**src/rtl/uart_byte_receiver.sv**
```systemverilog
// 8N1 UART receiver with a one-byte holding register and valid/ready output.
// Frame and overrun errors are reported as single-cycle pulses.
module uart_byte_receiver #(
  parameter int CLKS_PER_BIT = 868
) (
  input  logic       clk,
  input  logic       rst,
  input  logic       uart_rx,
  output logic [7:0] rx_data,
  output logic       rx_valid,
  input  logic       rx_ready,
  output logic       frame_error,
  output logic       overrun_error,
  output logic       busy
);

  localparam int CW = $clog2(CLKS_PER_BIT);
  localparam logic [CW-1:0] FULL_LAST = CW'(CLKS_PER_BIT - 1);
  localparam logic [CW-1:0] HALF_LAST = CW'(CLKS_PER_BIT / 2 - 1);

  typedef enum logic [2:0] {
    S_IDLE  = 3'd0,
    S_START = 3'd1,
    S_DATA  = 3'd2,
    S_STOP  = 3'd3,
    S_BRK   = 3'd4
  } state_t;

  state_t        state, state_nxt;
  logic [1:0]    sync_q;
  logic          rx_s;
  logic [CW-1:0] cnt;
  logic [2:0]    bit_cnt;
  logic [7:0]    shift_q;
  logic          sample_pt;
  logic          byte_done;
  logic          stop_bad;

  // Synchronizer resets to the idle level so reset release never looks like a start bit.
  always_ff @(posedge clk or posedge rst) begin
    if (rst) sync_q <= 2'b11;
    else     sync_q <= {sync_q[0], uart_rx};
  end

  assign rx_s = sync_q[1];

  always_ff @(posedge clk or posedge rst) begin
    if (rst) state <= S_IDLE;
    else     state <= state_nxt;
  end

  // IDLE is only entered with the line high, so a low level there is a falling edge.
  always_comb begin
    state_nxt = state;
    case (state)
      S_IDLE:  if (!rx_s) state_nxt = S_START;
      S_START: if (sample_pt) state_nxt = rx_s ? S_IDLE : S_DATA;
      S_DATA:  if (sample_pt && (bit_cnt == 3'd7)) state_nxt = S_STOP;
      S_STOP:  if (sample_pt) state_nxt = rx_s ? S_IDLE : S_BRK;
      S_BRK:   if (rx_s) state_nxt = S_IDLE;
      default: state_nxt = S_IDLE;
    endcase
  end

  always_comb begin
    busy      = (state != S_IDLE);
    sample_pt = 1'b0;
    case (state)
      S_START:        sample_pt = (cnt == HALF_LAST);
      S_DATA, S_STOP: sample_pt = (cnt == FULL_LAST);
      default:        sample_pt = 1'b0;
    endcase
  end

  assign byte_done = (state == S_STOP) && sample_pt && rx_s;
  assign stop_bad  = (state == S_STOP) && sample_pt && !rx_s;

  // The sample counter restarts at every sample point and idles at zero.
  always_ff @(posedge clk or posedge rst) begin
    if (rst) begin
      cnt     <= '0;
      bit_cnt <= 3'd0;
      shift_q <= 8'h00;
    end else begin
      if ((state == S_IDLE) || (state == S_BRK) || sample_pt) cnt <= '0;
      else                                                    cnt <= cnt + 1'b1;
      if (state == S_IDLE) bit_cnt <= 3'd0;
      else if ((state == S_DATA) && sample_pt) bit_cnt <= bit_cnt + 3'd1;
      if ((state == S_DATA) && sample_pt) shift_q <= {rx_s, shift_q[7:1]};
    end
  end

  // Handshake: a byte moves out on any cycle with rx_valid=1 and rx_ready=1;
  // rx_valid/rx_data hold until then, and a completion in that same cycle reloads.
  always_ff @(posedge clk or posedge rst) begin
    if (rst) begin
      rx_data       <= 8'h00;
      rx_valid      <= 1'b0;
      frame_error   <= 1'b0;
      overrun_error <= 1'b0;
    end else begin
      frame_error   <= stop_bad;
      overrun_error <= 1'b0;
      if (byte_done) begin
        if (!rx_valid || rx_ready) begin
          rx_data  <= shift_q;
          rx_valid <= 1'b1;
        end else begin
          overrun_error <= 1'b1;
        end
      end else if (rx_valid && rx_ready) begin
        rx_valid <= 1'b0;
      end
    end
  end

endmodule

```
**config.mk**
```make
export PLATFORM = ihp-sg13g2
export DESIGN_NAME = uart_byte_receiver
export DESIGN_NICKNAME = d
export VERILOG_FILES = /design/src/rtl/uart_byte_receiver.sv
export SDC_FILE = /design/constraint.sdc
export NUM_CORES = 1
export LEC_CHECK = 0
export BUFFER_PORTS_ARGS = -buffer_cell sg13g2_buf_2
export CAP_MARGIN = 10
export CORE_ASPECT_RATIO = 0.8
export CORE_MARGIN = 35
export CORE_UTILIZATION = 50
export CTS_CLUSTER_DIAMETER = 50
export DETAILED_ROUTE_END_ITERATION = 8
export PLACE_DENSITY = 0.7
export SETUP_SLACK_MARGIN = 0.05
export SLEW_MARGIN = 20
export SYNTH_ARGS = -nofsm -noshare
export SYNTH_HDL_FRONTEND = slang
export SYNTH_SLANG_ARGS = --single-unit
```
**constraint.sdc**
```tcl
create_clock -name clk -period 1.7 [get_ports clk]
set_clock_uncertainty 0.2 [all_clocks]
set_input_delay 0.17 -clock clk [delete_from_list [all_inputs] [get_ports clk]]
set_output_delay 0.17 -clock clk [all_outputs]
set_load 0.01 [all_outputs]
```
**Word-level counts from Yosys, hierarchy flattened**

Cells that the tools add are included.
W data, S select, Z words.

- $add $sub $neg: 2
- Eq/ne operators: 13
- Multiplexer cells: 17
- Reductions and logical operators: 19

Operators by type and width:

| operator | count |
|---|---|
| $mux W3 | 8 |
| $pmux W3 S5 | 1 |
| $add A10 B1 Y10 const B | 1 |
| $eq A10 B10 Y1 const B | 1 |
| $eq A10 B9 Y1 const B | 1 |
| $mux W10 | 1 |
| $ne A2 B2 Y1 const B | 5 |
| $eq A3 B2 Y1 const B | 2 |
| $eq A3 B3 Y1 const B | 2 |
| $logic_and A1 B1 Y1 | 6 |
| $mux W1 | 5 |
| $reduce_and A5 Y1 | 1 |
| $reduce_and A2 Y1 | 2 |
| $reduce_bool A2 Y1 | 2 |
| $add A3 B1 Y3 const B | 1 |
| $eq A3 B1 Y1 const B | 1 |
| $logic_not A3 Y1 | 1 |
| $logic_or A1 B1 Y1 | 3 |
| $reduce_bool A3 Y1 | 1 |
| $logic_not A1 Y1 | 2 |
| $mux W2 | 1 |
| $ne A2 B1 Y1 const B | 1 |
| $pmux W1 S2 | 1 |
| $reduce_or A2 Y1 | 1 |

- Register bits: 37
- Output and inout bits: 12

**Depth between registers and ports, before layout**

Gate-level depths: netlist (run 1).

- Depth in word-level cells: 7
- Depth in mapped cells: 7
- Depth with buffers taken out: 5

**Worst setup path before layout (run 1)**

OpenSTA, ideal clock, no wires.

- Path kind: reg-to-reg
- Start point: register state[2]
- End point: register rx_data[0]
- Setup time: 0.122 ns
- Arrival time: 1.030 ns
- Path slack: 0.348 ns
- Stages on the path, launching flop included: 8
- Period minus slack after synthesis: 1.352 ns
- Cell sequence: dfrbpq_1 -> buf_8 -> nand2b_2 -> nand4_1 -> a21oi_2 -> and2_1 -> buf_8 -> mux2_1

- Cells in the longest elaborated chain, start to end: 6
- Elaborated cells between the ends (all ways): 8

RTL lines:

| item | RTL line | RTL |
|---|---|---|
| from (decl) | 29 | `state_t state, state_nxt;` |
| from (signal assigned) | 49 | `else state <= state_nxt;` |
| $eq A3 B2 Y1 (on tied branches) | 68, 75 |  |
| $reduce_or A2 Y1 | 68 | `case (state)` |
| $pmux W1 S2 | 68 |  |
| $logic_and A1 B1 Y1 * (2 in series) | 75 | `assign byte_done = (state == S_STOP) && sample_pt && rx_s;` |
| $reduce_and A2 Y1 (no line) * | -- |  |
| to (signal assigned) | 106 | `rx_data <= shift_q;` |
| to (decl) | 9 | `output logic [7:0] rx_data,` |

Mark *: on every way between the ends. The rest lies on a longest branch, timed or not.
A chain may end at the register's enable or synchronous reset.

**Worst setup path in the final report (run 1)**

- Start point: register state[1]
- End point: register rx_data[2]

The elaborated chain is that of the path after synthesis.

==> results of run 1 <==
critical path, cell delays in order (launching register included):
cell,delay [ns]
dfrbpq_1,0.25
nor2b_2,0.17
nand4_1,0.20
a21oi_2,0.18
and2_2,0.23
mux2_1,0.20
through the flow:
stage | worst slack, ns | cells | hold slack [ns] | total power [uW] | util [%]
6_report | 0.154 | 178 | 0.0615 | 1820 | 60.3
5_1_grt | 0.0605 | 178 | 0.0573 | 1890 | 60.3
4_1_cts | 0.0690 | 176 | 0.0546 | 1830 | 59.9
3_5_place_dp | 0.101 | 161 | -0.0134 | 1440 | 56.4
3_3_place_gp | 0.122 | 161 | -0.0152 | 1440 | 56.4
2_1_floorplan | 0.348 | 141 | -0.0164 | 1400 | -
timing repair:
| item | CTS | global route |
|---|---|---|
| setup endpoints to repair | 0 | 16 |
| setup buffers | 0 | 2 |
| hold buffers | 3 | 0 |
| resized for setup | 0 | 2 |
| endpoints found under the hold margin | 4 | 0 |
registers in the layout, summed over array words and instances, names as in the netlist:
| register | count |
|---|---|
| cnt | 10 |
| rx_data | 8 |
| shift_q | 8 |
| bit_cnt | 3 |
| state | 3 |
| sync_q | 2 |
| frame_error | 1 |
| overrun_error | 1 |
| rx_valid | 1 |
final cells by class:
| cell class | instances | share of cell area, % |
|---|---|---|
| Timing Repair Buffer | 30 | 8.46 |
| Multi-Input combinational cell | 93 | 32.0 |
| Clock buffer | 9 | 3.90 |
| Clock inverter | 3 | 0.488 |
| Sequential cell | 37 | 54.2 |
| Inverter | 6 | 0.976 |
logic make-up after synthesis:
kind of cell | after synthesis
AO/OA/AOI/OAI | 9
flip-flops | 37
buffers and inverters | 11
XOR/XNOR | 10
AND/OR/NAND/NOR | 55
multiplexers | 19
metal layers:
metal / wire length, um / vias to the layer above / global-route usage (%)
Metal3: 2030 / 11 / 4.98
Metal5: 0 / - / 0
Metal2: 2330 / 499 / 6.70
Metal4: 72 / 0 / 0.100
Metal1: - / 580 / -
worst max path at each step:
stage	startpoint	end	slack, ns	cells after the start
after floorplan	state[2]	rx_data[0]	0.35	7
after global placement	state[1]	rx_data[6]	0.12	5
after detailed placement	state[1]	rx_data[2]	0.10	5
after CTS	state[1]	rx_data[2]	0.07	5
after global routing	state[1]	shift_q[7]	0.06	6
final	state[1]	rx_data[2]	0.15	5
placed cells by master, fill, tap and decap left out, types with 2 or more instances in the layout:
cell type	synthesis	routed
and2_1	3	2
nand3_1	6	6
nor2b_1	4	4
a21o_1	2	2
inv_1	6	9
buf_1	1	9
buf_2	1	17
a21oi_1	4	4
nand4_1	7	7
nor3_1	4	4
dlygate4sd3_1	0	3
dfrbpq_1	37	37
nor2_1	20	20
nand2b_1	2	2
mux2_1	19	19
nand2_1	6	6
xor2_1	5	5
buf_4	1	10
xnor2_1	5	5
power by group through the flow:
stage / clock network (uW) / registers, uW / logic [uW]
2_1_floorplan: 0 / 1310 / 90.9
3_3_place_gp: 0 / 1320 / 114
3_5_place_dp: 0 / 1330 / 118
4_1_cts: 400 / 1310 / 124
5_1_grt: 431 / 1320 / 137
6_report: 387 / 1310 / 122
==> impl_metrics.yaml, run 1 <==
logic_synthesis:
  synth_seq_cells: 37
  synth_compound_area_share_pct: 3.34
  ys.flop_type: "dfrbpq_1"
  yosys_warnings: 1
  netlist_top_cells_count: "dfrbpq_1, nor2_1, mux2_1"
  syn_avg_cell_area_um2: 21.2
  synthCells: 141
  synth_nets: 145
  synth.area.mux_share_pct: 11.5
  syn_area_um2: 2990
  yosysTopAreaCell: "dfrbpq_1"
  synth_comb_area_leader: "simple AND/OR/NAND/NOR gates"
  synth_cell_types: 25
  synthSimpleGateAreaFrac_pct: 16.0
  synth_area_leaders: "dfrbpq_1, mux2_1, nor2_1"
  synth_most_common_cell: "dfrbpq_1"
  yosysTopAreaCellShare_pct: 60.6
  synth-xor-area-share_pct: 4.85
  ys_seq_area_share_pct: 60.6
setup_path:
  reg2reg_slack_ns: 0.15
  crit_fanout: 8
  crit_type: "reg -> reg"
  arrival_ns: 1.45
  start_kind: "flop"
  reg2reg_to: "rx_data[2]"
  worstPathRequired_ns: 1.60
  r2r_cells: 5
  rr_startpoint: "state[1]"
  crit_path_end_kind: "flop"
die:
  start_util_pct: 53.9
  io_pins: 16
  rows: 17
  die-area_um2: 21800
  fp.dieW_um: 156
  core_area_um2: 5550
  die_h_um: 139
  num_tap_cells: 0
cells_and_area:
  seqCellArea_um2: 1810
  final_cell_area_um2: 3350
  fillers: 266
  drive_gt1_share_pct: 17.4
  diodes: 0
  multi_input_area_um2: 1070
  fin_nets: 181
  area_growth_pct: 11.8
timing:
  relSlewSlack_pct: 84.3
  finalSetupViolCount: 0
  fin_setup_tns_ns: 0
  grt_setup_unrepaired: "no"
  slew_violations: 0
  worstMarginPinSlew_ns: 0.393
  post-route-period-util_pct: 90.9
  finalHoldViolations: 0
  min_period_ns: 1.55
  drv_fanout: 0
  fmax_mhz: 647
pwr:
  p_leak_uw: 0.158
  power_frac_seq_pct: 72.1
  p_switching_uw: 300
  clkPwrFrac_pct: 21.2
  comb_power_share_pct: 6.7
  ir_drop_mv: 6.65
  sw_frac_of_total_pct: 16.5
  intPower_uw: 1520
  p_per_area_nw_per_um2: 544
placement:
  port_buffers: 15
  dp_hpwl_um: 3290
  place_congestion: 0.486
  placed_cell_area_um2: 3130
route:
  drt-pass1-iter-count: 4
  via_count: 1090
  detail_route.wl_per_cell_um: 24.9
  drt-initial-drc-count: 45
  vias_per_cell: 6.12
  wl_um: 4430
  antenna_left: 0
  drc_errors: 0
cts:
  htreeDepth: 3
  numCtsBuffers: 9
  clk_pin_slew_ns: 0.04
  clock_latency_ns: 0.22
  cts.path.max_buffers: 2
  cts_root_buf: "buf_4"
  cts_tree: "built"
  cts.sink_count: 37
global_route:
  antenna_found_initial: 0
  grt_pass1_vias: 1131
  grt_overflow: 0
  grt_start_max_net_pins: 9
  grt_usage_pct: 2.90
  grt_pass1_wl_um: 7090
job:
  maxCapViolCount: 0
status:
  status: "complete, no violations"
min_path:
  hp-class: "in -> async"
Note: power is estimated with default switching activity, not from simulation.
==> run 2, diff against run 1 <==
--- a/config.mk
+++ b/config.mk
@@ -12,7 +12,7 @@
 export CORE_UTILIZATION = 50
 export CTS_CLUSTER_DIAMETER = 50
 export DETAILED_ROUTE_END_ITERATION = 8
-export PLACE_DENSITY = 0.7
+export PLACE_DENSITY_LB_ADDON = 0.1
 export SETUP_SLACK_MARGIN = 0.05
 export SLEW_MARGIN = 20
 export SYNTH_ARGS = -nofsm -noshare
==> impl_metrics.yaml, run 2 (synthesis gave the netlist of run 1 again) <==
status:
  status: "complete, no violations"
global_route:
  grt_start_max_net_pins: 9
  antenna_found_initial: 0
  grt_usage_pct: 2.90
  grt_pass1_wl_um: 6960
  grt_overflow: 0
  grt_pass1_vias: 1097
setup_path:
  reg2reg_slack_ns: 0.19
  crit_fanout: 8
  rr_startpoint: "state[1]"
  crit_path_end_kind: "flop"
  start_kind: "flop"
  arrival_ns: 1.42
  r2r_cells: 5
  crit_type: "reg -> reg"
  startpoint: "state[1]"
  worstPathRequired_ns: 1.60
  reg2reg_to: "rx_data[7]"
timing:
  fmax_mhz: 660
  slew_violations: 0
  drv_fanout: 0
  grt_setup_unrepaired: "no"
  relSlewSlack_pct: 84.6
  fin_setup_tns_ns: 0
  finalSetupViolCount: 0
  worstMarginPinSlew_ns: 0.387
  finalHoldViolations: 0
  min_period_ns: 1.51
  post-route-period-util_pct: 89.1
cells_and_area:
  area_growth_pct: 11.8
  mostFrequentLayoutCell: "dfrbpq_1"
  drive_gt1_share_pct: 16.9
  finalNonFillerCells: 178
  final_cell_area_um2: 3340
  layout_common_cells: "dfrbpq_1, nor2_1, mux2_1, buf_2, buf_4"
  diodes: 0
  largest_reg_flops: 10
  top_regs: "cnt: 10 flops, rx_data: 8 flops, shift_q: 8 flops"
  fin_nets: 181
  regMostFlops: "cnt"
route:
  drt-pass1-iter-count: 4
  dr_wl_metal3_um: 2050
  detail_route.wl_per_cell_um: 24.7
  wl_metal4_um: 88
  via_count: 1069
  wl_metal2_um: 2250
  antenna_left: 0
  wl_um: 4400
  drt-initial-drc-count: 66
  vias_per_cell: 6.01
  drc_errors: 0
  top_layer: "Metal4"
cts:
  clock_latency_ns: 0.22
  htreeDepth: 3
  cts_root_buf: "buf_4"
  clk_pin_slew_ns: 0.04
  numCtsBuffers: 9
  cts_tree: "built"
  cts.sink_count: 37
  cts.path.max_buffers: 2
die:
  core_area_um2: 5550
  fp.dieW_um: 156
  num_tap_cells: 0
  io_pins: 16
  die-area_um2: 21800
  die_h_um: 139
  start_util_pct: 53.9
  rows: 17
min_path:
  hp-class: "in -> async"
pwr:
  p_leak_uw: 0.159
  ir_drop_mv: 3.29
  power.total_uw: 1820
  p_per_area_nw_per_um2: 545
placement:
  placed_cell_area_um2: 3130
  dp_cells: 162
  port_buffers: 15
  place_congestion: 0.475
  dp_hpwl_um: 3260
job:
  maxCapViolCount: 0
-- run 2: cell count changes in the layout (fill, tap and decap cells not counted) --
cell	change
and2_1	+1
and2_2	-1
-- run 2: power by group --
| part | switching (uW) | internal (uW) | total (uW) |
|---|---|---|---|
| logic | 61.8 | 57.3 | 119 |
| clock network | 194 | 199 | 393 |
| registers | 46.1 | 1260 | 1310 |
| total | 302 | 1520 | 1820 |
-- run 2: repair_timing --
action,4_1_cts,5_1_grt
hold buffers,3,0
gates resized for setup,0,1
setup buffers,0,1
hold endpoints to repair,4,0
setup endpoints to repair,0,7
-- run 2: how the worst max path moves through the flow --
stage	endpoint	slack (ns)
finish	rx_data[7]	0.19
detailed placement	cnt[3]	0.17
CTS	cnt[3]	0.14
global route	rx_valid	0.09
global placement	rx_data[6]	0.19
floorplan	rx_data[0]	0.35
-- run 2: stage by stage --
step                      hold WS [ns]  utilization [%]  worst slack [ns]
after floorplan                -0.0164                -             0.348
after global placement         -0.0142             56.4             0.185
after detailed placement       -0.0127             56.4             0.167
after CTS                       0.0647             59.9             0.140
after global routing            0.0654             60.2            0.0865
final                           0.0765             60.2             0.185
-- run 2: per-layer routing --
| layer | GRT usage [%] | vias up |
|---|---|---|
| Metal5 | 0 | - |
| Metal4 | 0 | 0 |
| Metal3 | 5.16 | 23 |
| Metal2 | 6.56 | 469 |
| Metal1 | - | 577 |
-- run 2: final cells by class --
class / count / area, um^2
clock buffer: 9 / 131
clock inverter: 3 / 16.3
fill: 266 / 2210
inverter: 6 / 32.7
multi-input combinational: 93 / 1070
sequential: 37 / 1810
timing repair buffer: 30 / 283
-- run 2: worst max-delay path, stage by stage (launching register included) --
cell and delay, ns:
dfrbpq_1 0.24, nor2b_2 0.16, nand4_1 0.18, a21oi_2 0.13, and2_1 0.27, mux2_1 0.21
==> run 3, diff against run 2 <==
--- a/config.mk
+++ b/config.mk
@@ -5,13 +5,14 @@
 export SDC_FILE = /design/constraint.sdc
 export NUM_CORES = 1
 export LEC_CHECK = 0
-export BUFFER_PORTS_ARGS = -buffer_cell sg13g2_buf_2
 export CAP_MARGIN = 10
 export CORE_ASPECT_RATIO = 0.8
 export CORE_MARGIN = 35
 export CORE_UTILIZATION = 50
+export CTS_BUF_LIST = sg13g2_buf_4
 export CTS_CLUSTER_DIAMETER = 50
 export DETAILED_ROUTE_END_ITERATION = 8
+export DONT_BUFFER_PORTS = 1
 export PLACE_DENSITY_LB_ADDON = 0.1
 export SETUP_SLACK_MARGIN = 0.05
 export SLEW_MARGIN = 20
==> impl_metrics.yaml, run 3 (synthesis gave the netlist of run 1 again) <==
status:
  status: "complete, no violations"
setup_path:
  crit_cells: 5
  crit_path_end_kind: "flop"
  start_kind: "flop"
  crit_fanout: 8
  cpLargestDelayFamily: "simple AND/OR/NAND/NOR gates"
  arrival_ns: 1.42
  reg2reg_to: "rx_data[6]"
  worstPathRequired_ns: 1.60
  r2r_cells: 5
  slowest_stage: "dfrbpq_1"
  crit_type: "reg -> reg"
  cp_cell_sequence: "nor2b_2 -> nand4_1 -> a21oi_2 -> and2_2 -> mux2_1"
  rr_startpoint: "state[1]"
  slowest_delay_ns: 0.24
  crit_buf_inv: 0
  reg2reg_slack_ns: 0.18
timing:
  fmax_mhz: 657
  finalHoldViolations: 0
  slew_violations: 0
  finalSetupViolCount: 0
  min_period_ns: 1.52
  post-route-period-util_pct: 89.5
  grt_setup_unrepaired: "no"
  drv_fanout: 0
  relSlewSlack_pct: 83.7
  setup_slack_ns: 0.178
  worstMarginPinSlew_ns: 0.408
  fin_setup_tns_ns: 0
die:
  num_tap_cells: 0
  die-area_um2: 21800
  fp.dieW_um: 156
  rows: 17
  core_area_um2: 5550
  die_h_um: 139
  io_pins: 16
  start_util_pct: 53.9
global_route:
  grt_pass1_wl_um: 7030
  antenna_found_initial: 0
  grt_pass1_vias: 1132
  grt_overflow: 0
  grt_start_max_net_pins: 9
  grt_usage_pct: 2.91
route:
  drt-pass1-iter-count: 4
  antenna_left: 0
  via_count: 1004
  drc_errors: 0
  vias_per_cell: 6.24
  top_layer: "Metal4"
  dr_wl_metal3_um: 1980
  detail_route.wl_per_cell_um: 26.7
  drt-initial-drc-count: 37
  wl_um: 4300
  wl_metal4_um: 35
  wl_metal2_um: 2280
cts:
  clock_latency_ns: 0.22
  htreeDepth: 3
  cts.sink_count: 37
  post-cts-setup-buffer-count: 0
  cts_tree: "built"
  clk_pin_slew_ns: 0.04
  cts_root_buf: "buf_4"
  cts.path.max_buffers: 2
  numCtsBuffers: 9
placement:
  dpl_worst_slack_ns: 0.101
  dp_cells: 146
  dp_hpwl_um: 3270
  place_congestion: 0.476
  port_buffers: 0
pwr:
  power_frac_seq_pct: 72.3
  p_leak_uw: 0.163
  intPower_uw: 1520
  clkPwrFrac_pct: 21.4
  p_per_area_nw_per_um2: 570
  p_switching_uw: 302
  ir_drop_mv: 2.85
  sw_frac_of_total_pct: 16.6
  comb_power_share_pct: 6.3
cells_and_area:
  fin_nets: 164
  drive_gt1_share_pct: 9.32
  mostFrequentLayoutCell: "dfrbpq_1"
  diodes: 0
  largest_reg_flops: 10
  finalNonFillerCells: 161
  top_regs: "cnt: 10 flops, rx_data: 8 flops, shift_q: 8 flops"
  layout_common_cells: "dfrbpq_1, nor2_1, mux2_1, buf_4, inv_1"
  regMostFlops: "cnt"
  finish.utilization_pct: 57.5
  area_growth_pct: 6.73
min_path:
  hp-class: "in -> async"
job:
  maxCapViolCount: 0
run 3: power by group through the flow:
stage / logic, uW / registers, uW / clock network [uW]
4_1_cts: 116 / 1310 / 402
5_1_grt: 129 / 1320 / 428
2_1_floorplan: 90.9 / 1310 / 0
6_report: 115 / 1320 / 390
3_5_place_dp: 110 / 1330 / 0
3_3_place_gp: 108 / 1320 / 0
run 3: routing by layer:
| layer | global-route usage, % | vias to the layer above |
|---|---|---|
| Metal1 | - | 547 |
| Metal2 | 6.52 | 449 |
| Metal4 | 0 | 0 |
| Metal5 | 0 | - |
| Metal3 | 5.24 | 8 |
run 3: how the worst max path moves through the flow:
stage                            end      from  slack, ns
after floorplan           rx_data[0]  state[2]       0.35
after global placement    shift_q[7]  state[1]       0.13
after detailed placement  rx_data[6]  state[1]       0.10
after CTS                 rx_data[6]  state[1]       0.08
after global routing          cnt[9]    cnt[6]       0.07
final                     rx_data[6]  state[1]       0.18
run 3: cell type report:
type / count / area (um^2)
clock buffer: 9 / 131
fill: 294 / 2360
clock inverter: 3 / 16.3
timing repair buffer: 13 / 131
sequential: 37 / 1810
multi-input combinational: 93 / 1070
inverter: 6 / 32.7
run 3: per-stage QoR:
stage / total power (uW) / hold slack (ns) / instance area (um^2)
after global routing: 1880 / 0.0431 / 3190
after global placement: 1430 / -0.0129 / 2990
after floorplan: 1400 / -0.0164 / 2990
final: 1820 / 0.0419 / 3190
after CTS: 1830 / 0.0382 / 3190
after detailed placement: 1440 / -0.0110 / 2990
run 3: what timing repair did:
item	CTS	global route
endpoints found under the hold margin	4	0
gates resized for setup	0	2
endpoints found under the setup margin	0	16
hold buffers	3	0
